File: config.mk
export PLATFORM = asap7
export DESIGN_NAME = serial_word_tx_flat
export DESIGN_NICKNAME = d
export VERILOG_FILES = /design/src/rtl/serial_word_tx_if.sv /design/src/rtl/serial_word_tx.sv /design/src/flat_wrapper.sv
export SDC_FILE = /design/constraint.sdc
export NUM_CORES = 1
export LEC_CHECK = 0
export ABC_AREA = 0
export CELL_PAD_IN_SITES_DETAIL_PLACEMENT = 0
export CELL_PAD_IN_SITES_GLOBAL_PLACEMENT = 1
export CORE_MARGIN = 2
export CORE_UTILIZATION = 47
export CORNER = BC
export CTS_CLUSTER_DIAMETER = 8
export DETAILED_ROUTE_END_ITERATION = 10
export DONT_BUFFER_PORTS = 1
export PLACE_DENSITY_LB_ADDON = 0.1
export SLEW_MARGIN = 15
export SYNTH_ARGS = -nofsm -noshare
export SYNTH_HDL_FRONTEND = slang
export SYNTH_SLANG_ARGS = --single-unit
File: constraint.sdc
# times in ps, capacitances in fF
create_clock -name clk -period 180 [get_ports clk]
set_input_delay 9 -clock clk [delete_from_list [all_inputs] [get_ports clk]]
set_output_delay 9 -clock clk [all_outputs]
set_load 5 [all_outputs]
File: src/rtl/serial_word_tx_if.sv
// Handshake and serial-output bundle for serial_word_tx.
// master drives start/data; slave returns the bit stream.
interface serial_word_tx_if #(
  parameter int WIDTH = 8
);
  logic             start;
  logic [WIDTH-1:0] data;
  logic             ready;
  logic             x;
  logic             x_valid;
  logic             exp_y;
  logic             done;

  modport master (
    output start, data,
    input  ready, x, x_valid, exp_y, done
  );

  modport slave (
    input  start, data,
    output ready, x, x_valid, exp_y, done
  );
endinterface

File: src/rtl/serial_word_tx.sv
// MSB-first serial word transmitter with a running
// "prefix divisible by DIV" golden flag alongside each bit.
module serial_word_tx #(
  parameter int WIDTH = 8,
  parameter int DIV   = 2,
  parameter int GAP   = 1
) (
  input logic               clk,
  input logic               rst,
  serial_word_tx_if.slave   bus
);
  localparam int RW = $clog2(DIV);
  localparam int CW = $clog2(WIDTH + 1);
  localparam int GW = (GAP > 0) ? $clog2(GAP + 1) : 1;
  localparam logic [RW:0]   DIVW = (RW + 1)'(DIV);
  localparam logic [CW-1:0] LAST = CW'(WIDTH);
  localparam logic [GW-1:0] GEND = GW'(GAP);

  typedef enum logic [1:0] {
    S_IDLE,
    S_SHIFT,
    S_GAP
  } state_t;

  state_t           r_state, w_state;
  logic [WIDTH-1:0] r_shift, w_shift;
  logic [CW-1:0]    r_cnt, w_cnt;
  logic [GW-1:0]    r_gcnt, w_gcnt;
  logic [RW-1:0]    r_rem, w_rem;
  logic             r_ready, w_ready;
  logic             r_x, w_x;
  logic             r_xv, w_xv;
  logic             r_ey, w_ey;
  logic             r_done, w_done;

  // 2r+b < 2*DIV, so one conditional subtract is a full mod.
  function automatic logic [RW-1:0] step(
    input logic [RW-1:0] r,
    input logic          b
  );
    logic [RW:0] t;
    t = {r, b};
    if (t >= DIVW) t = t - DIVW;
    return t[RW-1:0];
  endfunction

  always_comb begin
    w_state = r_state;
    w_shift = r_shift;
    w_cnt   = r_cnt;
    w_gcnt  = r_gcnt;
    w_rem   = r_rem;
    w_ready = r_ready;
    w_x     = 1'b0;
    w_xv    = 1'b0;
    w_ey    = 1'b0;
    w_done  = 1'b0;
    unique case (r_state)
      S_IDLE: begin
        w_ready = 1'b1;
        if (bus.start) begin
          w_rem   = step('0, bus.data[WIDTH-1]);
          w_x     = bus.data[WIDTH-1];
          w_xv    = 1'b1;
          w_ey    = (w_rem == '0);
          w_done  = (WIDTH == 1);
          w_cnt   = CW'(1);
          w_shift = bus.data << 1;
          w_ready = 1'b0;
          w_state = S_SHIFT;
        end
      end
      S_SHIFT: begin
        if (r_cnt == LAST) begin
          w_cnt = '0;
          if (GAP > 0) begin
            w_gcnt  = GW'(1);
            w_state = S_GAP;
          end else begin
            w_ready = 1'b1;
            w_state = S_IDLE;
          end
        end else begin
          w_rem   = step(r_rem, r_shift[WIDTH-1]);
          w_x     = r_shift[WIDTH-1];
          w_xv    = 1'b1;
          w_ey    = (w_rem == '0);
          w_done  = (r_cnt == LAST - CW'(1));
          w_cnt   = r_cnt + CW'(1);
          w_shift = r_shift << 1;
        end
      end
      S_GAP: begin
        if (r_gcnt == GEND) begin
          w_gcnt  = '0;
          w_ready = 1'b1;
          w_state = S_IDLE;
        end else begin
          w_gcnt = r_gcnt + GW'(1);
        end
      end
      default: w_state = S_IDLE;
    endcase
  end

  always_ff @(posedge clk) begin
    if (rst) begin
      r_state <= S_IDLE;
      r_shift <= '0;
      r_cnt   <= '0;
      r_gcnt  <= '0;
      r_rem   <= '0;
      r_ready <= 1'b1;
      r_x     <= 1'b0;
      r_xv    <= 1'b0;
      r_ey    <= 1'b0;
      r_done  <= 1'b0;
    end else begin
      r_state <= w_state;
      r_shift <= w_shift;
      r_cnt   <= w_cnt;
      r_gcnt  <= w_gcnt;
      r_rem   <= w_rem;
      r_ready <= w_ready;
      r_x     <= w_x;
      r_xv    <= w_xv;
      r_ey    <= w_ey;
      r_done  <= w_done;
    end
  end

  assign bus.ready   = r_ready;
  assign bus.x       = r_x;
  assign bus.x_valid = r_xv;
  assign bus.exp_y   = r_ey;
  assign bus.done    = r_done;
endmodule

File: src/flat_wrapper.sv
// flat-port wrapper written by rule: the top's interface ports become plain ports
module serial_word_tx_flat 
#(
  parameter int WIDTH = 8,
  parameter int DIV   = 2,
  parameter int GAP   = 1
)
  (clk, rst, bus_start, bus_data, bus_ready, bus_x, bus_x_valid, bus_exp_y, bus_done);
  serial_word_tx_if #(.WIDTH(WIDTH)) bus_i ();
  input logic clk;
  input logic rst;
  input wire logic [$bits(bus_i.start)-1:0] bus_start;
  input wire logic [$bits(bus_i.data)-1:0] bus_data;
  output wire logic [$bits(bus_i.ready)-1:0] bus_ready;
  output wire logic [$bits(bus_i.x)-1:0] bus_x;
  output wire logic [$bits(bus_i.x_valid)-1:0] bus_x_valid;
  output wire logic [$bits(bus_i.exp_y)-1:0] bus_exp_y;
  output wire logic [$bits(bus_i.done)-1:0] bus_done;
  assign bus_i.start = bus_start;
  assign bus_i.data = bus_data;
  assign bus_ready = bus_i.ready;
  assign bus_x = bus_i.x;
  assign bus_x_valid = bus_i.x_valid;
  assign bus_exp_y = bus_i.exp_y;
  assign bus_done = bus_i.done;
  serial_word_tx #(.WIDTH(WIDTH), .DIV(DIV), .GAP(GAP)) u_core (.clk(clk), .rst(rst), .bus(bus_i));
endmodule
# Word level (Yosys, flattened, before mapping)
# Cells that the tools add are included.
[word_totals]
elab_cells = 66
mem_bits_ro = 0
latch_bits = 0
mem_bits_rw = 0
inputBits = 11
n_memories = 0
ff_bits = 21
output_inout_bits = 5
[op_classes]
n_shift = 0
order_cmp = 1
mux = 31
add_sub_neg = 3
n_div = 0
n_eq_ne = 8
bitwise = 3
reduce_logical = 10
mul = 0
[op_table]
columns = ["operator", "count"]
rows = [
  ["8-bit 2-to-1 mux", 2],
  ["8-bit case mux with 2 select lines", 1],
  ["1-bit 2-to-1 mux", 15],
  ["1-bit case mux with 2 select lines", 6],
  ["4-bit 2-to-1 mux", 2],
  ["4-bit case mux with 2 select lines", 1],
  ["2-bit 2-to-1 mux", 3],
  ["2-bit case mux with 3 select lines", 1],
  ["2-bit AND reduction", 3],
  ["3-bit AND reduction", 2],
  ["2-bit nonzero test", 3],
  ["4-bit by 1-bit adder with 4-bit output (second input constant)", 1],
  ["4-bit by 3-bit equality test with 1-bit output (second input constant)", 1],
  ["4-bit equality test (second input constant)", 1],
  ["2-bit by 1-bit != test with 1-bit output (second input constant)", 2],
  ["2-bit != test (second input constant)", 2],
  ["1-bit inverter", 3],
  ["3-bit OR reduction", 1],
  ["2-bit by 1-bit equality test with 1-bit output (second input constant)", 1],
  ["2-bit equality test (second input constant)", 1],
  ["2-bit greater-or-equal comparator (second input constant)", 1],
  ["2-bit logical NOT", 1],
  ["1-bit adder (second input constant)", 1],
  ["1-bit subtractor (second input constant)", 1],
]

# Longest topological paths before layout
# Gate-level depths: netlist of run 1.
[logic_depth]
word_depth = 7
depth_mapped = 5
ltp_nobuf = 4

# Least setup slack after synthesis of run 1
# Ideal clock, no wire load.
[synth_timing]
path_kind = "register to register"
startpoint = "reg u_core.r_state[0]"
endpoint = "reg u_core.r_shift[2]"
path_slack_ps = 28.0
path_buffers = 1
synth_period_minus_slack_ps = 152.0
setup_ps = 15.2
stages_incl_launch_ff = 6
t_arrival_ps = 136.8
required_time_ps = 164.8
path_cell_list = "DFFHQNx1 -> INVx2 -> BUFx6f -> NAND2x2 -> OA21x2 -> OA211x2"
[synth_via]
elab_chain_cells = 3
elab_cells_between_ends = 7
classes_between = "3 x eq/ne; 1 x mux; 3 x reduce/logical"
[synth_lines]
columns = ["element", "line", "rtl"]
rows = [
  ["from (decl)", "serial_word_tx.sv:25", "state_t r_state, w_state;"],
  ["from (signal assigned)", "serial_word_tx.sv:119", "r_state <= w_state;"],
  ["2-bit by 1-bit equality test with 1-bit output or 2-bit logical NOT (tied branches)", "serial_word_tx.sv:58", "unique case (r_state)"],
  ["2-bit != test (no source line) or 2-bit nonzero test (tied branches)", "-", ""],
  ["3-bit AND reduction (no source line)", "-", ""],
  ["to (signal assigned)", "serial_word_tx.sv:120", "r_shift <= w_shift;"],
  ["to (decl)", "serial_word_tx.sv:26", "logic [WIDTH-1:0] r_shift, w_shift;"],
]
# Several ways; a longest one is shown, not always the timed one.
# A chain may end at the register's enable or synchronous reset.

# Worst setup path in the final report of run 1
[layout_timing]
startpoint = "reg u_core.r_state[1]"
endpoint = "reg u_core.r_x, in the netlist u_core.bus.x"
[layout_via]
elab_chain_cells = 2
elab_cells_between_ends = 3
classes_between = "1 x eq/ne; 1 x mux; 1 x reduce/logical"
[layout_lines]
columns = ["element", "line", "rtl"]
rows = [
  ["2-bit by 1-bit equality test with 1-bit output or 2-bit logical NOT (tied branches)", "serial_word_tx.sv:58", ""],
  ["1-bit case mux with 2 select lines *", "serial_word_tx.sv:58", ""],
  ["to (signal assigned)", "serial_word_tx.sv:125", "r_x <= w_x;"],
  ["to (decl)", "serial_word_tx.sv:31", "logic r_x, w_x;"],
]
# Mark *: on every way between the ends. The rest lies on a longest branch, timed or not.

==> run metrics, run 1 <==
largest net degree at the start of global routing 19; most frequent CP cell AND3x1; Synth top area share 38.3%; yosys warns 1; GPL Wtd Cong 0.494; Max clock buf depth 2; DR WL/cell 1.65 µm; Max transition margin 73.5%; Finish-stage setup viols 0; IO Count 16; drt initial violations 14; Slew Limit Fails 0; Core Util, Final 59.7%; run status finished, final reports clean; R2R setup slack 10 ps; sequential share of the synthesized area 38.3%; Routed Antenna Nets 0; main combinational cell family by area after synthesis compound AO/OA/AOI/OAI gates; period utilization 94.5%; worst slew pin tran 84.7 ps; Detailed Route WL 283 µm; via count 1071; TritonRoute pass-1 iters 3; root buf cell BUFx2; clock skew 2.18 ps; #FFs+latches synth 19; post-DP HPWL 194 µm; vias per inst 6.23; die area 91.2 µm²; Yosys cell types 25; crit path max fanout 8; Crit-path slowest cell DFFHQNx1; Worst-path clk slew 25 ps; top post-synthesis cells by area DFFHQNx1, AO21x1, AND3x1, OA211x2, INVx1; RSZ-0062 raised after global routing no; P&R area growth vs syn 15.4%; # port buffers 0; fin crit period 170 ps; worst endpoint required time 207 ps; fmax 5880 MHz; TritonCTS Buffers 3; Worst-Skew Late Latency 34 ps; Die X 9.55 µm; Syn Nets 129; worst hold path class in -> reg; Remaining DRCs 0; post-synthesis compound-gate area fraction 28.2%; vias in the first global route 1006; initial core utilization 51.7%; GRT busiest layer M2; GRT Total Usage 3.81%; xor/xnor share of the synthesized area 0%; share of cells above drive strength 1 32.8%; M3 Usage GRT 6.82%; core area 28.0 µm²; WP data arrival 197 ps; Critical Path Sink Type register; H-tree depth 1; GR Layer Usage M2 8.45%; synthesized instance count 118; Congestion Overflow GR 0; M4 Use GR 1.18%; worst vdd ir 9.57 mV; CTS tree built; mapped cell area 14.5 µm²; LEAKAGE 9.77 nW; final hold violation count 0; worst path cell trace AND3x1 > AO32x1 > BUFx2 > AND3x1; simple-gate share of the synthesized area 22.2%; Critical Path Max Stage Delay 67 ps; hold slack 2.17 ps; Yosys top cell by area DFFHQNx1; crit path kind reg -> reg; Sink Count 19; type of origin of the critical path register; Chip Height 9.55 µm; setup TNS 0 ps; Power Density 24100 nW/µm²; Adder-Cell Fraction of Synth Area 0%; Layout Nets 146; Max-Cap Viols 0; site row count 19; global-route wire length before repair 451 µm; antenna cells 0; Mean Syn Cell Area 0.123 µm²
[synthesized netlist by cell type]
| cell | count |
|---|---|
| NAND2x1 | 7 |
| INVx2 | 3 |
| AOI211x1 | 1 |
| AND4x1 | 1 |
| NOR2x1 | 2 |
| AND4x2 | 1 |
| AOI21x1 | 2 |
| OAI21x1 | 1 |
| BUFx6f | 3 |
| AO21x1 | 20 |
| AO22x1 | 1 |
| AND3x1 | 14 |
| DFFHQNx1 | 19 |
| NAND2x2 | 1 |
| BUFx3 | 2 |
| OA21x2 | 5 |
| BUFx2 | 1 |
| OA211x2 | 7 |
| NAND3x2 | 1 |
| AND2x2 | 3 |
| OR4x1 | 1 |
| INVx4 | 1 |
| OR3x1 | 2 |
| INVx1 | 16 |
| AO32x1 | 3 |
[layout by cell type (no fill, tap or decap), types with 5 or more instances in the layout]
cell type and count:
INVx1 16, DFFHQNx1 19, AND3x1 14, NAND2x1 7
BUFx2 18, OA211x2 7, AO21x1 20, OA21x2 5
[where the power goes]
part	switching (mW)	leakage (nW)	internal, mW
clock	0.0521	0.359	0.0602
sequential	0.0112	3.05	0.178
combinational	0.0509	6.36	0.0497
total	0.114	9.77	0.288
[logic make-up (layout without fill, tap and decap cells)]
kind of cell	Yosys count	in the layout
simple gates	33	33
flops	19	19
buf+inv	26	42
compound gates	40	40
[per-layer routing]
metal | routed length (µm) | vias to the layer above
M7 | 0 | -
M6 | 0 | 0
M5 | 20 | 0
M4 | 18 | 14
M3 | 126 | 57
M2 | 118 | 564
M1 | - | 436
[state kept, by name, summed over array words and instances (netlist names)]
register	flops
u_core.r_shift	7
u_core.r_cnt	4
u_core.r_state	2
u_core.bus.done	1
u_core.bus.exp_y	1
u_core.bus.ready	1
u_core.bus.x	1
u_core.bus.x_valid	1
u_core.r_gcnt	1
[final cells by class]
type                            count  area, µm²
Clock buffer                        4      0.452
Fill cell                         171       11.3
Inverter                           20      0.962
Multi-Input combinational cell     73       7.29
Timing Repair Buffer               18       1.36
Tap cell                           38       1.11
Sequential cell                    19       5.54
[final timing paths]
check | startpoint | endpoint | cells after the start
setup / recovery | u_core.r_state[1] | u_core.bus.x | 4
hold / removal | rst | u_core.r_gcnt | 4
setup reg to reg | u_core.r_state[1] | u_core.bus.x | 4
hold reg to reg | u_core.bus.ready | u_core.bus.ready | 2
[timing repair]
action                                 in CTS  in global routing
setup buffers                               0                  0
hold buffers                               15                  0
resized for setup                           0                  0
endpoints found under the hold margin      16                  0
[critical path, delay by kind of cell (launching register included)]
kind | cells | cell delay, ps
DFF | 1 | 67
and+or+nand+nor | 2 | 57
AOI/OAI and AO/OA | 1 | 24
buffers and inverters | 1 | 13
[stage by stage]
| step | instance area (µm²) | cells | power [mW] | worst slack [ps] |
|---|---|---|---|---|
| 2_1_floorplan | 14.5 | 118 | 0.281 | 28.0 |
| 3_3_place_gp | 15.2 | 153 | 0.287 | 20.6 |
| 3_5_place_dp | 15.2 | 153 | 0.288 | 17.3 |
| 4_1_cts | 16.7 | 172 | 0.403 | 9.91 |
| 5_1_grt | 16.7 | 172 | 0.413 | 4.39 |
| 6_report | 16.7 | 172 | 0.402 | 9.89 |
Note: power is estimated with default switching activity, not from simulation.
==> run 2: changes to the inputs <==
--- a/config.mk
+++ b/config.mk
@@ -9,13 +9,14 @@
 export CELL_PAD_IN_SITES_DETAIL_PLACEMENT = 0
 export CELL_PAD_IN_SITES_GLOBAL_PLACEMENT = 1
 export CORE_MARGIN = 2
-export CORE_UTILIZATION = 47
+export CORE_UTILIZATION = 50
 export CORNER = BC
+export CTS_BUF_LIST = BUFx8_ASAP7_75t_R
 export CTS_CLUSTER_DIAMETER = 8
 export DETAILED_ROUTE_END_ITERATION = 10
 export DONT_BUFFER_PORTS = 1
-export PLACE_DENSITY_LB_ADDON = 0.1
-export SLEW_MARGIN = 15
+export PLACE_DENSITY = 0.83
+export SLEW_MARGIN = 20
 export SYNTH_ARGS = -nofsm -noshare
 export SYNTH_HDL_FRONTEND = slang
 export SYNTH_SLANG_ARGS = --single-unit
==> run metrics, run 2 (same netlist as run 1, synthesis figures left out) <==
initial core utilization 53.3% (was 51.7%); vias in the first global route 960 (was 1006); R2R setup slack 20 ps (was 10 ps); core area 27.1 µm² (was 28.0 µm²); Max transition margin 73.5% (about the same); commonest non-fill, non-tap cells in the layout AO21x1, DFFHQNx1, INVx1 (was AO21x1, DFFHQNx1, BUFx2); Largest register FFs 7 (unchanged); Final Cell Area 16.8 µm² (was 16.7 µm²); Slew Limit Fails 0 (unchanged); post-DP HPWL 192 µm (was 194 µm); Routed Antenna Nets 0 (unchanged); CTS tree built (unchanged); GPL Wtd Cong 0.508 (was 0.494); share of cells above drive strength 1 31.6% (was 32.8%); type of origin of the critical path register (unchanged); TritonRoute pass-1 iters 2 (was 3); fin crit period 160 ps (was 170 ps); GRT Total Usage 3.88% (was 3.81%); worst hold path class in -> reg (unchanged); Finish-stage setup viols 0 (unchanged); LEAKAGE 9.84 nW (was 9.77 nW); site row count 19 (unchanged); period utilization 88.7% (was 94.5%); worst reg2reg startpoint u_core.r_state[1] (unchanged); worst vdd ir 11.8 mV (was 9.57 mV); r2r endpoint u_core.r_shift[1] (was u_core.bus.x); drt initial violations 21 (was 14); final hold violation count 0 (unchanged); Top reg by flops u_core.r_shift (unchanged); clock skew 1.30 ps (was 2.18 ps); # port buffers 0 (unchanged); commonest non-fill, non-tap cell in the layout AO21x1 (unchanged); Hold Path Sink u_core.bus.x (was u_core.r_gcnt); IO Count 16 (unchanged); H-tree depth 1 (unchanged); setup TNS 0 ps (unchanged); Worst-path clk slew 11 ps (was 25 ps); largest net degree at the start of global routing 19 (unchanged); crit path max fanout 8 (unchanged); antenna cells 0 (unchanged); Layout Nets 145 (was 146); global-route wire length before repair 442 µm (was 451 µm); WP data arrival 186 ps (was 197 ps); post-CTS setup buffers 0 (unchanged); die area 88.0 µm² (was 91.2 µm²); hold_sp bus_data[7] (was rst); Power Density 25000 nW/µm² (was 24100 nW/µm²); run status finished, final reports clean (unchanged); hold_buf cts 14 (was 15); worst reg2reg path depth 4 (unchanged); P&R area growth vs syn 15.7% (was 15.4%); M2 Wirelength 104 µm (was 118 µm); M4 routed WL 27 µm (was 18 µm); vias per inst 6.30 (was 6.23); Hold Crit Depth 3 (was 4); worst endpoint required time 206 ps (was 207 ps); root buf cell BUFx8 (was BUFx2); Sink Count 19 (unchanged); Chip Height 9.38 µm (was 9.55 µm); WL M3 136 µm (was 126 µm); TritonCTS Buffers 3 (unchanged); Critical Path Sink Type register (unchanged); Max clock buf depth 2 (unchanged); Detailed Route WL 280 µm (was 283 µm); Worst-Skew Late Latency 34 ps (about the same); worst slew pin tran 84.7 ps (about the same); FILL cells 138 (was 171); Remaining DRCs 0 (unchanged); largest registers u_core.r_shift: 7 flops, u_core.r_cnt: 4 flops, u_core.r_state: 2 flops (unchanged); post-CTS sizing 0 (unchanged); Max-Cap Viols 0 (unchanged); placed instance area 15.2 µm² (unchanged); DR WL/cell 1.64 µm (was 1.65 µm); Congestion Overflow GR 0 (unchanged); Die X 9.38 µm (was 9.55 µm); RSZ-0062 raised after global routing no (unchanged); crit path kind reg -> reg (unchanged); fmax 6270 MHz (was 5880 MHz); via count 1077 (was 1071)
==> run 2: cell types whose count changed in the layout (fill, tap and decap cells not counted), sizes merged <==
cell / previous run / this run
BUF: 22 / 20
INV: 20 / 21
==> run 2: worst max-delay path, cell delays in order (launching register included) <==
cell and delay [ps]:
DFFHQNx1 64, NAND3x2 35, AND2x2 22, AO21x1 11, OA211x2 19
==> run 2: worst max path at each step <==
| stage | from | to | slack (ps) | cells past startpoint |
|---|---|---|---|---|
| 2_1_floorplan | u_core.r_state[0] | u_core.r_shift[2] | 28 | 5 |
| 3_3_place_gp | u_core.r_state[1] | u_core.r_shift[1] | 18 | 4 |
| 3_5_place_dp | u_core.r_cnt[0] | u_core.r_shift[2] | 18 | 4 |
| 4_1_cts | u_core.r_state[1] | u_core.r_shift[1] | 23 | 4 |
| 5_1_grt | u_core.r_state[1] | u_core.r_shift[2] | 18 | 3 |
| 6_report | u_core.r_state[1] | u_core.r_shift[1] | 20 | 4 |
==> run 2: cell type report <==
type                            count  area (µm²)  area share [%]
Inverter                           20       0.962            5.74
Timing Repair Buffer               17        1.28            7.66
Tap cell                           38        1.11            6.61
Sequential cell                    19        5.54            33.1
Clock inverter                      1      0.0437           0.261
Multi-Input combinational cell     73        7.29            43.5
Clock buffer                        3       0.525            3.13
==> run 2: power by group <==
group	internal (mW)	switching, mW	total (mW)
Combinational	0.0489	0.0505	0.0994
Clock	0.0769	0.0518	0.129
Sequential	0.180	0.0112	0.191
Total	0.306	0.114	0.419
==> run 2: per-layer routing <==
layer / share of wire (%) / vias up / track usage (%)
M1: - / 434 / -
M2: 37 / 564 / 8.16
M3: 49 / 66 / 7.83
M4: 9.6 / 13 / 1.34
M5: 4.3 / 0 / 1.45
M6: 0 / 0 / 0
M7: 0 / - / 0
==> run 2: per-stage QoR <==
stage | instances | setup slack, ps | hold slack [ps] | utilization (%) | power [mW]
after floorplan | 118 | 28.0 | 3.73 | - | 0.281
after detailed placement | 153 | 17.8 | 4.35 | 55.9 | 0.288
after CTS | 171 | 22.8 | 0.629 | 61.7 | 0.421
after global routing | 171 | 18.3 | 0.804 | 61.7 | 0.430
after global placement | 153 | 17.6 | 4.16 | 55.9 | 0.287
final | 171 | 20.4 | 1.00 | 61.7 | 0.419
==> run 3: changes to the inputs <==
--- a/config.mk
+++ b/config.mk
@@ -16,6 +16,7 @@
 export DETAILED_ROUTE_END_ITERATION = 10
 export DONT_BUFFER_PORTS = 1
 export PLACE_DENSITY = 0.83
+export REMOVE_ABC_BUFFERS = 1
 export SLEW_MARGIN = 20
 export SYNTH_ARGS = -nofsm -noshare
 export SYNTH_HDL_FRONTEND = slang
==> run metrics, run 3 (same netlist as run 1, synthesis figures left out) <==
run status finished, final reports clean (unchanged); root buf cell BUFx8 (unchanged); clock power share 30.7% (about the same); # port buffers 0 (unchanged); Largest register FFs 7 (unchanged); setup TNS 0 ps (unchanged); worst hold path class in -> reg (unchanged); Int Pwr 305 µW (was 306 µW); global-route wire length before repair 470 µm (was 442 µm); vias in the first global route 1029 (was 960); fin crit period 164 ps (was 160 ps); GRT Total Usage 3.97% (was 3.88%); WP data arrival 191 ps (was 186 ps); R2R setup slack 16 ps (was 20 ps); worst slew pin tran 84.5 ps (was 84.7 ps); Critical Path Sink Type register (unchanged); period utilization 90.9% (was 88.7%); worst endpoint required time 208 ps (was 206 ps); die area 88.0 µm² (unchanged); IO Count 16 (unchanged); fmax 6110 MHz (was 6270 MHz); Final Total Pwr 419 µW (about the same); RSZ-0062 raised after global routing no (unchanged); via count 1082 (was 1077); most frequent CP cell AOI21x1; antenna cells 0 (unchanged); combinational fraction of design power 23.6% (was 23.7%); DR WL/cell 1.60 µm (was 1.64 µm); commonest non-fill, non-tap cell in the layout AO21x1 (unchanged); worst path cell trace BUFx6f > INVx1 > AND3x1 > AOI21x1 > AOI21x1 > BUFx2 (was NAND3x2 > AND2x2 > AO21x1 > OA211x2); Max clock buf depth 2 (unchanged); TritonCTS Buffers 3 (unchanged); Worst-path clk slew 11 ps (about the same); Hold Crit Depth 2 (was 3); crit path kind reg -> reg (unchanged); M2 Wirelength 104 µm (unchanged); final hold violation count 0 (unchanged); Routed Antenna Nets 0 (unchanged); CTS tree built (unchanged); core area 27.1 µm² (unchanged); Hold Path Sink u_core.r_state[0] (was u_core.bus.x); initial core utilization 53.3% (unchanged); Sink Count 19 (unchanged); type of origin of the critical path register (unchanged); M4 routed WL 30 µm (was 27 µm); hold slack 0.632 ps (was 1.00 ps); Layout Nets 145 (unchanged); crit path max fanout 7 (was 8); LEAKAGE 10.1 nW (was 9.84 nW); Chip Height 9.38 µm (unchanged); TritonRoute pass-1 iters 3 (was 2); Slew Limit Fails 0 (unchanged); FILL cells 147 (was 138); largest net degree at the start of global routing 19 (unchanged); worst path bufs/invs 3 (was 0); share of cells above drive strength 1 31.6% (unchanged); Seq pwr share 45.7% (was 45.6%); Top reg by flops u_core.r_shift (unchanged); Remaining DRCs 0 (unchanged); critical path's top delay family flip-flops (unchanged); largest registers u_core.r_shift: 7 flops, u_core.r_cnt: 4 flops, u_core.r_state: 2 flops (unchanged); H-tree depth 1 (unchanged); site row count 19 (unchanged); post-DP HPWL 200 µm (was 192 µm); WL M3 130 µm (was 136 µm); worst vdd ir 11.0 mV (was 11.8 mV); Crit-path slowest cell DFFHQNx1 (unchanged); post-CTS setup buffers 0 (unchanged); P&R area growth vs syn 16.2% (was 15.7%); Detailed Route WL 274 µm (was 280 µm); GPL Wtd Cong 0.497 (was 0.508); Congestion Overflow GR 0 (unchanged); clock skew 1.53 ps (was 1.30 ps); vias per inst 6.33 (was 6.30); switching share of power 27.1% (about the same); worst reg2reg path depth 6 (was 4); Finish-stage setup viols 0 (unchanged); r2r endpoint u_core.r_gcnt (was u_core.r_shift[1]); drt initial violations 23 (was 21); commonest non-fill, non-tap cells in the layout AO21x1, DFFHQNx1, INVx1 (unchanged); Critical Path Max Stage Delay 63 ps (was 64 ps); hold_sp bus_start (was bus_data[7]); Max-Cap Viols 0 (unchanged); switching power total 113 µW (was 114 µW); Power Density 24900 nW/µm² (was 25000 nW/µm²); Worst-Skew Late Latency 34 ps (about the same); Max transition margin 73.6% (was 73.5%); worst reg2reg startpoint u_core.r_state[1] (unchanged); Die X 9.38 µm (unchanged)
==> run 3: what timing repair did <==
action                                 4_1_cts  5_1_grt
gates resized for setup                      0        0
endpoints found under the hold margin       12        0
setup endpoints to repair                    0        0
hold buffers                                13        0
==> run 3: worst max path at each step <==
stage | endpoint | slack (ps) | startpoint | depth (start not counted)
3_3_place_gp | u_core.bus.exp_y | 19 | u_core.r_state[1] | 3
6_report | u_core.r_gcnt | 16 | u_core.r_state[1] | 6
5_1_grt | u_core.r_gcnt | 11 | u_core.r_state[1] | 6
4_1_cts | u_core.r_gcnt | 18 | u_core.r_state[1] | 6
3_5_place_dp | u_core.r_shift[6] | 18 | u_core.r_cnt[0] | 4
2_1_floorplan | u_core.r_shift[1] | 10 | u_core.r_state[1] | 4
==> run 3: metal layers <==
layer  vias to the layer above  share of wire [%]  global-route usage, %
M7                           -                  0                      0
M6                           0                  0                      0
M5                           0                2.9                   1.03
M4                          11                 11                   1.99
M3                          61                 47                   7.52
M2                         576                 38                   8.78
M1                         434                  -                      -
==> run 3: area by class of cell <==
cell class	count	area, µm²	share of cell area [%]
sequential	19	5.54	32.9
multi-input combinational	73	7.29	43.3
clock inverter	1	0.0437	0.260
inverter	20	0.962	5.72
clock buffer	3	0.525	3.12
tap	38	1.11	6.59
timing repair buffer	17	1.36	8.06
==> run 3: power groups by stage <==
stage / clock [mW] / combinational (mW) / sequential (mW)
final: 0.129 / 0.0987 / 0.191
after global routing: 0.135 / 0.103 / 0.192
after CTS: 0.131 / 0.0987 / 0.191
after detailed placement: 0 / 0.0925 / 0.196
after global placement: 0 / 0.0916 / 0.195
after floorplan: 0 / 0.0803 / 0.196
==> run 3: through the flow <==
step           area [µm²]  setup WS [ps]  cells  util (%)
2_1_floorplan        13.8           9.60    112         -
3_3_place_gp         15.3           19.2    154      56.4
3_5_place_dp         15.3           18.3    154      56.4
4_1_cts              16.8           17.5    171      62.0
5_1_grt              16.8           11.4    171      62.0
6_report             16.8           16.4    171      62.0
